===== src/rtl/pipe_pkg.sv =====
// Shared pipeline payload types. The default elastic-stage payload is the packed MEM->WB bundle.
package pipe_pkg;

  typedef struct packed {
    logic [63:0] alu_result;
    logic [63:0] mem_data;
    logic [4:0]  rd_idx;
    logic        reg_write;
    logic [1:0]  mem_to_reg;
    logic [63:0] pc_plus4;
  } mem_wb_payload_t;

  localparam int MEM_WB_W = $bits(mem_wb_payload_t);

  localparam logic [1:0] MTR_ALU = 2'd0;
  localparam logic [1:0] MTR_MEM = 2'd1;
  localparam logic [1:0] MTR_PC4 = 2'd2;

endpackage


===== src/rtl/pipe_stage_elastic.sv =====
// Elastic pipeline register with valid/ready handshake, synchronous flush, optional
// 2-entry skid buffer (registered in_ready) and a saturating stall counter.
module pipe_stage_elastic
  import pipe_pkg::*;
#(
  parameter int PAYLOAD_W  = MEM_WB_W,
  parameter bit SKID_EN    = 1'b1,
  parameter bit RESET_DATA = 1'b1,
  parameter int CNT_W      = 16
) (
  input  logic                 clk,
  input  logic                 reset,
  input  logic                 in_valid,
  output logic                 in_ready,
  input  logic [PAYLOAD_W-1:0] in_data,
  output logic                 out_valid,
  input  logic                 out_ready,
  output logic [PAYLOAD_W-1:0] out_data,
  input  logic                 flush,
  output logic [1:0]           occupancy,
  output logic [CNT_W-1:0]     stall_cnt,
  input  logic                 stall_clr
);

  function automatic logic [CNT_W-1:0] sat_inc(input logic [CNT_W-1:0] v);
    return (&v) ? v : v + 1'b1;
  endfunction

  logic                 main_vld_p0;
  logic                 main_vld_nxt;
  logic [PAYLOAD_W-1:0] main_data_p0;
  logic [PAYLOAD_W-1:0] main_data_nxt;
  logic                 skid_vld_p0;
  logic                 in_fire;
  logic                 out_fire;

  assign in_fire   = in_valid && in_ready;
  assign out_fire  = main_vld_p0 && out_ready;
  assign out_valid = main_vld_p0;
  assign out_data  = main_data_p0;
  assign occupancy = {1'b0, main_vld_p0} + {1'b0, skid_vld_p0};

  if (SKID_EN) begin : g_skid
    logic                 skid_vld_nxt;
    logic [PAYLOAD_W-1:0] skid_data_p0;
    logic [PAYLOAD_W-1:0] skid_data_nxt;
    logic                 in_ready_p0;

    // The skid entry is always younger than main, so it only ever refills main.
    always_comb begin
      main_vld_nxt  = main_vld_p0;
      main_data_nxt = main_data_p0;
      skid_vld_nxt  = skid_vld_p0;
      skid_data_nxt = skid_data_p0;
      if (!main_vld_p0) begin
        if (in_fire) begin
          main_vld_nxt  = 1'b1;
          main_data_nxt = in_data;
        end
      end else if (!skid_vld_p0) begin
        if (in_fire && out_fire) begin
          main_data_nxt = in_data;
        end else if (out_fire) begin
          main_vld_nxt = 1'b0;
        end else if (in_fire) begin
          skid_vld_nxt  = 1'b1;
          skid_data_nxt = in_data;
        end
      end else if (out_fire) begin
        main_data_nxt = skid_data_p0;
        skid_vld_nxt  = 1'b0;
      end
      if (flush) begin
        main_vld_nxt = 1'b0;
        skid_vld_nxt = 1'b0;
      end
    end

    always_ff @(posedge clk or posedge reset) begin
      if (reset) begin
        skid_vld_p0 <= 1'b0;
        in_ready_p0 <= 1'b0;
      end else begin
        skid_vld_p0 <= skid_vld_nxt;
        in_ready_p0 <= !skid_vld_nxt;
      end
    end

    if (RESET_DATA) begin : g_skid_rst
      always_ff @(posedge clk or posedge reset) begin
        if (reset) skid_data_p0 <= '0;
        else       skid_data_p0 <= skid_data_nxt;
      end
    end else begin : g_skid_nrst
      always_ff @(posedge clk) skid_data_p0 <= skid_data_nxt;
    end

    assign in_ready = in_ready_p0;
  end else begin : g_noskid
    always_comb begin
      main_vld_nxt  = main_vld_p0;
      main_data_nxt = main_data_p0;
      if (in_fire) begin
        main_vld_nxt  = 1'b1;
        main_data_nxt = in_data;
      end else if (out_fire) begin
        main_vld_nxt = 1'b0;
      end
      if (flush) main_vld_nxt = 1'b0;
    end

    assign skid_vld_p0 = 1'b0;
    assign in_ready    = out_ready || !main_vld_p0;
  end

  // Stage p0: output register
  always_ff @(posedge clk or posedge reset) begin
    if (reset) main_vld_p0 <= 1'b0;
    else       main_vld_p0 <= main_vld_nxt;
  end

  if (RESET_DATA) begin : g_main_rst
    always_ff @(posedge clk or posedge reset) begin
      if (reset) main_data_p0 <= '0;
      else       main_data_p0 <= main_data_nxt;
    end
  end else begin : g_main_nrst
    always_ff @(posedge clk) main_data_p0 <= main_data_nxt;
  end

  always_ff @(posedge clk or posedge reset) begin
    if (reset)                          stall_cnt <= '0;
    else if (stall_clr)                 stall_cnt <= '0;
    else if (main_vld_p0 && !out_ready) stall_cnt <= sat_inc(stall_cnt);
  end

endmodule

===== config.mk =====
export PLATFORM = ihp-sg13g2
export DESIGN_NAME = pipe_stage_elastic
export DESIGN_NICKNAME = d
export VERILOG_FILES = /design/src/rtl/pipe_pkg.sv /design/src/rtl/pipe_stage_elastic.sv
export SDC_FILE = /design/constraint.sdc
export NUM_CORES = 1
export LEC_CHECK = 0
export BUFFER_PORTS_ARGS = -buffer_cell sg13g2_buf_1
export CAP_MARGIN = 0
export CORE_UTILIZATION = 55
export DETAILED_ROUTE_END_ITERATION = 7
export PLACE_DENSITY = 0.83
export RECOVER_POWER = 25
export SLEW_MARGIN = 30
export SYNTH_ARGS = -nofsm -noshare
export SYNTH_HDL_FRONTEND = slang
export SYNTH_SLANG_ARGS = --single-unit

===== constraint.sdc =====
create_clock -name clk -period 13.9 [get_ports clk]
set_input_delay 0.695 -clock clk [delete_from_list [all_inputs] [get_ports clk]]
set_output_delay 0.695 -clock clk [all_outputs]
set_load 0.05 [all_outputs]

==> summary.md, run 1 <==
| Metric | Value |
|---|---|
| Result of the run | `complete, no violations` |
| Post-synthesis xor/xnor area fraction | `0.0438%` |
| Number of nets at the end of the flow | `2445` |
| Clock transition at the register clock pins on the worst setup and hold paths after CTS | `0.02 ns` |
| Pins over their fanout limit | `0` |
| Mapped Area | `0.0332 mm²` |
| Final antenna-violating net count | `0` |
| Count of buffers inserted at the top-level ports | `425` |
| Cell variety after synth | `26` |
| FF+latch count, synth | `419` |
| Clock sink total | `419` |
| Row cnt | `64` |
| Fraction of the yosys area taken by sequential cells | `61.9%` |
| Number of antenna violations at the first check in global routing | `0` |
| Drt first-iter violations | `881` |
| CTS Root Buffer Type | `sg13g2_buf_8` |
| Via density per instance | `6.35` |
| CTS-repair resized insts | `0` |
| Largest net degree at the start of global routing | `9` |
| Clock latency of the later-clocked register in the worst-skew pair | `0.33 ns` |
| Post-synthesis area per instance | `20.3 µm²` |
| Fraction of synthesized area in multiplexers | `11.3%` |
| Combinational family with the most area after synthesis | `compound AO/OA/AOI/OAI gates` |
| Core ar. | `0.0593 mm²` |
| Cell Count, Final, Fillers Out | `2241` |
| Post-layout instance area | `0.0395 mm²` |
| Setup Viol. Count Final | `0` |
| Avg WL per Cell | `31.4 µm` |
| Most used cells in the layout excluding fill and tap cells | `sg13g2_buf_1 (660), sg13g2_dfrbpq_1 (419), sg13g2_a21oi_1 (418), sg13g2_nor2_1 (213), sg13g2_mux2_1 (206)` |
| Area of placed instances | `0.0368 mm²` |
| Crit path arrival time | `2.72 ns` |
| Endpoint type of the worst setup path | `flip-flop` |
| Via count | `14200` |
| CTS buffer count | `62` |
| Highest net fanout along the worst path | `8` |
| Overall Global Routing Usage | `11.4%` |
| Via count of the first global-routing pass | `14800` |
| Slew of the pin with the lowest slew margin | `0.459 ns` |
| Total nets after synthesis | `1841` |
| Startpoint kind of the worst setup timing path | `input port` |
| Proportion of layout cells with a drive suffix above 1 | `2.95%` |
| Drt first pass iters | `7` |
| P per Cell Area | `87.8 mW/mm²` |
| Growth of design area from synthesis to finish | `19.2%` |
| Total inserted antenna cells | `0` |
| # Max-Cap Violations | `0` |
| Detailed-route DRC error count | `0` |
| Share of the clock period used by the worst path | `18.2%` |
| Initial core utilization | `55.9%` |
| Number of H-tree levels | `3` |
| Detailed placer's ending HPWL | `55.4 mm` |
| Overflow left after global routing | `0` |
| CTS hold repair buffers | `0` |
| Vertical die dimension | `281 µm` |
| Total wire length after detailed routing | `70.4 mm` |
| Final setup skew | `0.0120 ns` |
| CTS tree | `done` |
| Total negative slack for setup checks | `0 ns` |
| Synthesized netlist cell count | `1635` |
| Max Transition Viols Final | `0` |
| Die Wd | `281 µm` |
| Area enclosed by the die boundary | `0.0787 mm²` |
| Global-route wire length before repair | `107 mm` |
| Synth warn | `1` |
| Count of buffers added by post-CTS timing repair for setup | `0` |
| Hold/Removal Path Class | `reg -> reg` |
| Data required time of the worst path | `14.10 ns` |
| Most frequent standard cell in the layout excluding fill and tap cells | `sg13g2_buf_1` |
| Slew Limit Headroom | `81.7%` |
| VDD IR-drop max | `1.13 mV` |
| Longest Clk Path Bufs | `3` |
| Number of tap cells inserted | `0` |
| Weighted congestion at the end of routability-driven global placement | `0.583` |
| Fin. Hold Viols | `0` |
| Simple-Gate Fraction of Synth Area | `11.4%` |
| Count of pins on the block boundary | `426` |
| Setup repair after global routing missed its margin | `false` |
| Final critical path time including I/O delays and setup | `2.53 ns` |
| Compound-Gate Fraction of Synth Area | `11.6%` |
| Start-to-end type of the worst setup path | `in -> reg` |
| Achievable clock frequency | `0.396 GHz` |
| Pleak | `1540 nW` |
| Cell count after placement | `2175` |
layer usage:
layer	track usage, %	routed length, µm	part of all wire (%)
Metal5	0	33	0.047
Metal4	0.591	2760	3.9
Metal2	28.2	36900	52
Metal3	17.7	30700	44
Yosys cell counts:
cell | count | share of area, %
sg13g2_o21ai_1 | 6 | 0.16
sg13g2_and3_1 | 1 | 0.038
sg13g2_or3_1 | 2 | 0.077
sg13g2_xor2_1 | 1 | 0.044
sg13g2_or4_1 | 2 | 0.088
sg13g2_nand3b_1 | 1 | 0.038
sg13g2_nor4_1 | 2 | 0.066
sg13g2_dfrbpq_1 | 419 | 62
sg13g2_and2_1 | 201 | 5.5
sg13g2_inv_1 | 11 | 0.18
sg13g2_buf_8 | 4 | 0.28
sg13g2_nor4_2 | 2 | 0.13
sg13g2_buf_4 | 15 | 0.66
sg13g2_nor3_2 | 1 | 0.049
sg13g2_nand2_1 | 6 | 0.13
sg13g2_buf_1 | 24 | 0.53
sg13g2_nor2_1 | 213 | 4.7
sg13g2_and4_1 | 1 | 0.044
sg13g2_nor2b_1 | 8 | 0.22
sg13g2_buf_2 | 77 | 2.1
sg13g2_nor3_1 | 8 | 0.22
sg13g2_nand4_1 | 2 | 0.066
sg13g2_or2_1 | 1 | 0.027
sg13g2_nand3_1 | 3 | 0.082
sg13g2_a21oi_1 | 418 | 11
sg13g2_mux2_1 | 206 | 11
registers in the layout, summed over array words and instances (netlist names):
name and cells:
in_ready 1, stall_cnt 16, g_skid.skid_data_p0 200, skid_vld_p0 1, out_data 200, out_valid 1
area by class of cell:
cell class | count | area [µm²]
flip-flops and latches | 419 | 20500
fillers | 2618 | 19800
multi-input cells | 1085 | 11400
repair buffers | 660 | 4790
clock buffers | 66 | 2800
inverters | 11 | 59.9
worst max-delay path, cell delays in order:
cell and delay [ns]:
sg13g2_buf_1 0.06, sg13g2_nand2_1 0.09, sg13g2_a21oi_1 0.14, sg13g2_buf_1 0.21, sg13g2_buf_1 0.20, sg13g2_buf_1 0.18, sg13g2_buf_1 0.18, sg13g2_buf_1 0.20
sg13g2_buf_1 0.16, sg13g2_buf_1 0.15, sg13g2_buf_1 0.17, sg13g2_buf_1 0.15, sg13g2_nor2_1 0.05, sg13g2_a21oi_1 0.08
stage by stage:
| stage | setup slack, ns | utilization, % | power, W | hold WS, ns |
|---|---|---|---|---|
| 6_report | 11.37 | 66.6 | 0.00347 | 0.299 |
| 4_1_cts | 11.46 | 66.7 | 0.00348 | 0.302 |
| 3_3_place_gp | 11.19 | 62.0 | 0.00248 | 0.289 |
| 5_1_grt | 11.23 | 66.6 | 0.00357 | 0.310 |
| 2_1_floorplan | 5.95 | - | 0.00240 | 0.298 |
| 3_5_place_dp | 11.12 | 62.0 | 0.00250 | 0.291 |
kinds of logic (layout without fill, tap and decap cells):
kind of cell | after synthesis | count (layout)
xor gates and xnor gates | 1 | 1
and+or+nand+nor | 454 | 454
DFF | 419 | 419
AOI/OAI and AO/OA | 424 | 424
muxes | 206 | 206
buffers and inverters | 131 | 737
worst paths after layout:
path,startpoint,end,slack (ns),cells past startpoint
worst max register to register,out_valid,out_data[123],11.40,13
min in group asynchronous,reset,stall_cnt[12],0.68,2
worst min-delay path,out_data[89],out_data[89],0.30,2
worst min register to register,out_data[89],out_data[89],0.30,2
worst max-delay path,in_valid,out_data[123],11.37,14
max in group asynchronous,reset,out_data[32],11.60,9
where the power goes:
group,internal [W],switching (W)
Combinational,0.000159,0.000301
Sequential,0.00194,0.0000919
Clock,0.000639,0.000337
Power figures use the tool's default switching activity.
==> run 2, diff against run 1 <==
--- a/config.mk
+++ b/config.mk
@@ -7,9 +7,9 @@
 export LEC_CHECK = 0
 export BUFFER_PORTS_ARGS = -buffer_cell sg13g2_buf_1
 export CAP_MARGIN = 0
-export CORE_UTILIZATION = 55
+export CORE_UTILIZATION = 49
 export DETAILED_ROUTE_END_ITERATION = 7
-export PLACE_DENSITY = 0.83
+export PLACE_DENSITY = 0.78
 export RECOVER_POWER = 25
 export SLEW_MARGIN = 30
 export SYNTH_ARGS = -nofsm -noshare
==> constraint.sdc (replaced) <==
create_clock -name clk -period 2.3 [get_ports clk]
set_input_delay 0.115 -clock clk [delete_from_list [all_inputs] [get_ports clk]]
set_output_delay 0.115 -clock clk [all_outputs]
set_load 0.05 [all_outputs]
==> summary.md, run 2 (same netlist as run 1, synthesis figures left out) <==
| Metric | Value |
|---|---|
| Critical R2R Launch | `out_valid` |
| Worst hold start | `in_data[125]` |
| Overall Global Routing Usage | `11.8% (+0.48 points)` |
| Number of tap cells inserted | `0 (unchanged)` |
| Hold worst-path end | `g_skid.skid_data_p0[125]` |
| Core ar. | `0.0667 mm² (+12%)` |
| Max Transition Viols Final | `0 (unchanged)` |
| Number of nets at the end of the flow | `2673 (+9.3%)` |
| Number of cells on the critical path | `5 (-9)` |
| Total negative slack for setup checks | `0 ns (unchanged)` |
| # Max-Cap Violations | `0 (unchanged)` |
| Via count | `15800 (+11%)` |
| Fin. Hold Viols | `0 (unchanged)` |
| Overflow left after global routing | `0 (unchanged)` |
| Highest metal used | `Metal5` |
| Count of pins on the block boundary | `426 (unchanged)` |
| Pleak | `1860 nW (+21%)` |
| Result of the run | `complete, no violations` |
| Setup Viol. Count Final | `0 (unchanged)` |
| Total wire length after detailed routing | `80.8 mm (+15%)` |
| CTS-repair resized insts | `0 (unchanged)` |
| R2R depth | `8 (-5)` |
| Data required time of the worst path | `2.18 ns (-11.92 ns)` |
| Total inserted antenna cells | `0 (unchanged)` |
| P per Cell Area | `495 mW/mm² (+460%)` |
| Metal4 Routed Length | `5.50 mm (+99%)` |
| Global-route wire length before repair | `121 mm (+14%)` |
| Drt first-iter violations | `1103 (+25%)` |
| Clock latency of the later-clocked register in the worst-skew pair | `0.35 ns (+0.02 ns)` |
| Startpoint kind of the worst setup timing path | `flip-flop` |
| Slowest cell on the critical path | `sg13g2_inv_1` |
| Drt first pass iters | `6 (-1)` |
| Avg WL per Cell | `32.7 µm (+4.2%)` |
| Sum of buffers and inverters on the critical path | `4 (-6)` |
| Weighted congestion at the end of routability-driven global placement | `0.569 (-2.4%)` |
| Achievable clock frequency | `0.567 GHz` |
| Clock transition at the register clock pins on the worst setup and hold paths after CTS | `0.03 ns (about the same)` |
| Slew Limit Headroom | `83.5% (+1.9 points)` |
| Detailed placer's ending HPWL | `56.7 mm (+2.3%)` |
| Area enclosed by the die boundary | `0.0871 mm² (+11%)` |
| Row cnt | `68 (+6.3%)` |
| Setup repair after global routing missed its margin | `false` |
| Largest net degree at the start of global routing | `9 (unchanged)` |
| Hold/Removal Path Class | `in -> reg` |
| CTS buffer count | `62 (unchanged)` |
| Vertical die dimension | `295 µm (+5.2%)` |
| Pins over their fanout limit | `0 (unchanged)` |
| Endpoint of the lowest-slack register-to-register path | `out_data[171]` |
| Cell count after placement | `2201 (+1.2%)` |
| Start-to-end type of the worst setup path | `reg -> out` |
| Growth of design area from synthesis to finish | `30.3%` |
| Via count of the first global-routing pass | `16400 (+11%)` |
| Number of cells on the worst hold path | `2 (unchanged)` |
| Cell Count, Final, Fillers Out | `2469 (+10%)` |
| Endpoint type of the worst setup path | `primary output` |
| Slew of the pin with the lowest slew margin | `0.413 ns (-0.0466 ns)` |
| CTS Root Buffer Type | `sg13g2_buf_8` |
| Critical path's largest stage delay | `0.29 ns (+0.08 ns)` |
| Share of the clock period used by the worst path | `76.6%` |
| Count of buffers inserted at the top-level ports | `425 (unchanged)` |
| CTS tree | `done` |
| Routed length on Metal2 | `41.8 mm (+13%)` |
| Final critical path time including I/O delays and setup | `1.76 ns` |
| Die Wd | `295 µm (+5.2%)` |
| Crit-path leading delay family | `buffers and inverters` |
| Longest Clk Path Bufs | `3 (unchanged)` |
| Number of H-tree levels | `3 (unchanged)` |
| Crit path arrival time | `1.65 ns (-1.07 ns)` |
| Highest net fanout along the worst path | `8 (unchanged)` |
| Metal3 wire len | `33.6 mm (+9.2%)` |
| Critical-path cell list | `nand2_1, inv_1, buf_2, buf_1, buf_8` |
| Final antenna-violating net count | `0 (unchanged)` |
| Initial core utilization | `49.7% (-6.2 points)` |
| VDD IR-drop max | `6.51 mV (+480%)` |
| Clock sink total | `419 (unchanged)` |
| Detailed-route DRC error count | `0 (unchanged)` |
| R2R Setup Slk | `0.59 ns (-10.81 ns)` |
| Number of antenna violations at the first check in global routing | `0 (unchanged)` |
| Final setup skew | `0.0116 ns (-0.000388 ns)` |
| Total power | `0.0214 W (+520%)` |
| Most frequent standard cell in the layout excluding fill and tap cells | `sg13g2_buf_1` |
| Post-Route Utilization | `64.7% (-1.9 points)` |
| Proportion of layout cells with a drive suffix above 1 | `3.73% (+0.78 points)` |
| Via density per instance | `6.39 (+0.61%)` |
| Most used cells in the layout excluding fill and tap cells | `sg13g2_buf_1 (663), sg13g2_dfrbpq_1 (419), sg13g2_a21oi_1 (418), sg13g2_nor2_1 (213), sg13g2_mux2_1 (206)` |
==> run 2: cell types whose count changed in the layout (fill, tap and decap cells not counted) <==
cell                  previous run  this run
sg13g2_buf_4                     0         3
sg13g2_nor4_1                    4         2
sg13g2_buf_8                     9        16
sg13g2_buf_1                   660       663
sg13g2_nor3_1                    9         8
sg13g2_nor4_2                    0         2
sg13g2_buf_2                     0        13
sg13g2_nor3_2                    0         1
sg13g2_dlygate4sd3_1             0       202
==> run 2: metrics by stage <==
stage	hold WS (ns)	cell area [µm²]	worst slack, ns
global placement	0.271	37100	0.749
detailed placement	0.281	37100	0.606
finish	0.0619	43200	0.538
floorplan	0.168	33200	0.170
global route	0.0160	43200	0.312
CTS	0.0144	43200	0.441
==> run 2: worst max path at each step <==
stage	from	end
after floorplan	reset	g_skid.skid_data_p0[0]
after global placement	out_valid	out_data[174]
after detailed placement	out_valid	out_data[52]
after CTS	out_valid	occupancy[1]
after global routing	out_valid	occupancy[1]
final	out_valid	occupancy[1]
==> run 2: final cells by class <==
type / count / area [µm²]
Clock buffer: 66 / 2800
Fill cell: 2907 / 23500
Timing Repair Buffer: 888 / 8440
Inverter: 11 / 59.9
Sequential cell: 419 / 20500
Multi-Input combinational cell: 1085 / 11400
==> run 2: worst reg2reg max path, delay by kind of cell, from the launching register on <==
family	cells	stage delay [ns]
buffers and inverters	4	0.83
and+or+nand+nor	2	0.30
DFF	1	0.26
AOI/OAI and AO/OA	2	0.19
==> run 2: report_power, final <==
| group | total [W] | internal (W) | switching, W |
|---|---|---|---|
| logic | 0.00306 | 0.00116 | 0.00189 |
| registers | 0.0123 | 0.0118 | 0.000574 |
| clock network | 0.00599 | 0.00386 | 0.00212 |
| total | 0.0214 | 0.0168 | 0.00459 |
==> run 2: layer usage <==
metal	up-vias	track usage [%]
Metal1	7592	-
Metal5	-	0
Metal3	612	17.2
Metal4	4	1.34
Metal2	7561	30.3
==> run 2: repair_timing <==
item	CTS	global route
setup buffers	0	0
hold buffers	202	0
endpoints found under the hold margin	353	0
==> run 3, diff against run 2 <==
--- a/config.mk
+++ b/config.mk
@@ -5,6 +5,7 @@
 export SDC_FILE = /design/constraint.sdc
 export NUM_CORES = 1
 export LEC_CHECK = 0
+export ABC_AREA = 1
 export BUFFER_PORTS_ARGS = -buffer_cell sg13g2_buf_1
 export CAP_MARGIN = 0
 export CORE_UTILIZATION = 49
==> constraint.sdc (replaced) <==
create_clock -name clk -period 1.6 [get_ports clk]
set_input_delay 0.08 -clock clk [delete_from_list [all_inputs] [get_ports clk]]
set_output_delay 0.08 -clock clk [all_outputs]
set_load 0.05 [all_outputs]
==> summary.md, run 3 <==
| Metric | Value |
|---|---|
| Result of the run | `finished with violations` |
| Violations in the final reports | `negative setup slack` |
| Die Wd | `297 µm (+0.48%)` |
| Weighted congestion at the end of routability-driven global placement | `0.598 (+5.0%)` |
| Cell count after placement | `2699 (+23%)` |
| Number of tap cells inserted | `0 (unchanged)` |
| Fraction of synthesized area in multiplexers | `0% (-11 points)` |
| Largest net degree at the start of global routing | `9 (unchanged)` |
| Most common cell in the netlist | `sg13g2_nor2_1` |
| Fraction of the yosys area taken by sequential cells | `61.2% (-0.67 points)` |
| Pleak | `1800 nW (-3.2%)` |
| Total negative slack for setup checks | `-0.0794 ns (-0.0794 ns)` |
| Total nets after synthesis | `2290 (+24%)` |
| Pins over their fanout limit | `0 (unchanged)` |
| Crit path arrival time | `1.85 ns (+0.20 ns)` |
| CTS buffer count | `62 (unchanged)` |
| Library cell with the largest summed area after synthesis | `sg13g2_dfrbpq_1` |
| Leading cell types by total area after synthesis | `sg13g2_dfrbpq_1 (61%), sg13g2_a21oi_1 (13%), sg13g2_nor2_1 (11%), sg13g2_o21ai_1 (3.6%), sg13g2_inv_1 (3.6%)` |
| Most frequent standard cell in the layout excluding fill and tap cells | `sg13g2_buf_1` |
| Highest net fanout along the worst path | `6 (-2)` |
| Cell Count, Final, Fillers Out | `2976 (+21%)` |
| Setup slack of the critical path after layout | `-0.0160 ns (-0.554 ns)` |
| Drt first pass iters | `5 (-1)` |
| Row cnt | `68 (unchanged)` |
| Avg WL per Cell | `28.5 µm (-13%)` |
| Hold/Removal Path Class | `in -> reg` |
| Overflow left after global routing | `0 (unchanged)` |
| FF+latch count, synth | `419 (unchanged)` |
| Start-to-end type of the worst setup path | `reg -> reg` |
| Core ar. | `0.0671 mm² (+0.55%)` |
| Area of placed instances | `0.0383 mm² (+3.0%)` |
| Data required time of the worst path | `1.83 ns (-0.35 ns)` |
| Setup repair after global routing missed its margin | `true` |
| Overall Global Routing Usage | `12.3% (+0.45 points)` |
| Proportion of layout cells with a drive suffix above 1 | `4.40% (+0.68 points)` |
| Compound-Gate Fraction of Synth Area | `16.4% (+4.8 points)` |
| Detailed-route DRC error count | `0 (unchanged)` |
| Global-route wire length before repair | `129 mm (+6.4%)` |
| Fin. Hold Viols | `0 (unchanged)` |
| Total inserted antenna cells | `0 (unchanged)` |
| CTS tree | `done` |
| Via count | `18200 (+15%)` |
| Post-layout instance area | `0.0444 mm² (+2.8%)` |
| Mapped Area | `0.0335 mm² (+1.1%)` |
| Post-synthesis area per instance | `16.1 µm² (-21%)` |
| Simple-Gate Fraction of Synth Area | `15.6% (+4.2 points)` |
| Clock sink total | `419 (unchanged)` |
| Longest Clk Path Bufs | `3 (unchanged)` |
| Slew Limit Headroom | `84.9% (+1.3 points)` |
| Share of the clock period used by the worst path | `101%` |
| Max Transition Viols Final | `0 (unchanged)` |
| Setup Viol. Count Final | `9 (+9)` |
| Via count of the first global-routing pass | `18000 (+9.8%)` |
| Area enclosed by the die boundary | `0.0879 mm² (+0.96%)` |
| Final antenna-violating net count | `0 (unchanged)` |
| Commonest register cell after synthesis | `sg13g2_dfrbpq_1` |
| Number of nets at the end of the flow | `3180 (+19%)` |
| Slew of the pin with the lowest slew margin | `0.379 ns (-0.0334 ns)` |
| Detailed placer's ending HPWL | `58.9 mm (+3.9%)` |
| Via density per instance | `6.11 (-4.3%)` |
| Post-synthesis xor/xnor area fraction | `0.0433% (-0.00047 points)` |
| Cell variety after synth | `18 (-31%)` |
| CTS Root Buffer Type | `sg13g2_buf_8` |
| Worst setup slack before clock tree synthesis | `-0.0807 ns (-0.687 ns)` |
| P per Cell Area | `662 mW/mm² (+34%)` |
| Achievable clock frequency | `0.619 GHz` |
| Count of pins on the block boundary | `426 (unchanged)` |
| Endpoint type of the worst setup path | `flip-flop` |
| Drt first-iter violations | `1341 (+22%)` |
| Initial core utilization | `49.9% (+0.26 points)` |
| # Max-Cap Violations | `0 (unchanged)` |
| Synth warn | `1 (unchanged)` |
| Startpoint kind of the worst setup timing path | `flip-flop` |
| Sequential cell area | `0.0205 mm² (about the same)` |
| Clock transition at the register clock pins on the worst setup and hold paths after CTS | `0.03 ns (about the same)` |
| Total power | `0.0294 W (+38%)` |
| Filler instances | `2987 (+2.8%)` |
| Clock latency of the later-clocked register in the worst-skew pair | `0.36 ns (about the same)` |
| Final setup skew | `0.0120 ns (+0.000394 ns)` |
| Synthesized netlist cell count | `2084 (+27%)` |
| Number of antenna violations at the first check in global routing | `0 (unchanged)` |
| Footprint of the multi-input gates | `0.0108 mm² (-5.6%)` |
| Commonest cells in the synthesized netlist | `sg13g2_nor2_1 (486), sg13g2_a21oi_1 (472), sg13g2_dfrbpq_1 (419)` |
| Count of buffers inserted at the top-level ports | `425 (unchanged)` |
| VDD IR-drop max | `10.6 mV (+63%)` |
| Total wire length after detailed routing | `84.7 mm (+4.8%)` |
| Proportion of netlist area held by the largest area contributor | `61.2% (-0.67 points)` |
| Vertical die dimension | `297 µm (+0.48%)` |
| Growth of design area from synthesis to finish | `32.5%` |
| Number of H-tree levels | `3 (unchanged)` |
| Combinational family with the most area after synthesis | `compound AO/OA/AOI/OAI gates` |
| Most used cells in the layout excluding fill and tap cells | `sg13g2_buf_1 (730), sg13g2_nor2_1 (486), sg13g2_a21oi_1 (472), sg13g2_dfrbpq_1 (415), sg13g2_inv_1 (222)` |
| Final critical path time including I/O delays and setup | `1.62 ns` |
-- run 3: final cells by class --
| class | instances | share of cell area (%) |
|---|---|---|
| clock buffer | 66 | 6.30 |
| sequential | 419 | 46.2 |
| inverter | 222 | 2.72 |
| timing repair buffer | 966 | 20.5 |
| multi-input combinational | 1303 | 24.2 |
-- run 3: kinds of logic (layout without fill, tap and decap cells) --
group	Yosys count	after routing
XOR/XNOR	1	1
AO/OA/AOI/OAI	606	606
buffers and inverters	362	1254
AND/OR/NAND/NOR	696	696
flip-flops	419	419
-- run 3: worst max-delay path, cell delays in order, from the launching register on --
cell and delay [ns]:
sg13g2_dfrbpq_2 0.20, sg13g2_nand2_2 0.07, sg13g2_nor3_2 0.12, sg13g2_nand4_1 0.16
sg13g2_nor3_2 0.14, sg13g2_nand4_1 0.16, sg13g2_nor3_2 0.12, sg13g2_nand3_1 0.14
sg13g2_nand2_2 0.09, sg13g2_nand2_2 0.10, sg13g2_buf_4 0.12, sg13g2_nand2_2 0.04
sg13g2_nand2_2 0.04
-- run 3: path summary, 6_finish.rpt --
check	startpoint	end	slack, ns	cells past startpoint
max	stall_cnt[1]	stall_cnt[1]	-0.02	12
max in group asynchronous	reset	g_skid.skid_data_p0[37]	0.51	5
max reg2reg	stall_cnt[1]	stall_cnt[1]	-0.02	12
min in group asynchronous	reset	g_skid.skid_data_p0[134]	0.43	3
min	out_ready	g_skid.skid_data_p0[170]	0.22	5
min reg2reg	g_skid.skid_data_p0[36]	g_skid.skid_data_p0[36]	0.29	2
-- run 3: where the power goes --
group / total [W] / switching (W) / internal [W]
logic: 0.00408 / 0.00284 / 0.00124
registers: 0.0167 / 0.000551 / 0.0162
clock network: 0.00860 / 0.00305 / 0.00555
total: 0.0294 / 0.00644 / 0.0230
-- run 3: per-stage QoR --
step	utilization (%)	hold slack, ns
global route	66.2	0.193
floorplan	-	0.133
global placement	57.0	0.266
CTS	66.1	0.118
finish	66.2	0.219
detailed placement	57.0	0.266
-- run 3: what timing repair did --
item / in CTS / in global routing
cloned: 0 / 0
pin swaps: 1 / 5
resized for setup: 1 / 8
endpoints found under the hold margin: 348 / 0
setup endpoints to repair: 11 / 15
hold buffers: 203 / 0
setup buffers: 4 / 4
-- run 3: routing by layer --
layer   wire, µm  part of all wire (%)  GRT usage [%]
Metal5        17                 0.020              0
Metal4      5570                   6.6           1.26
Metal3     34900                    41           17.9
Metal2     44200                    52           31.6
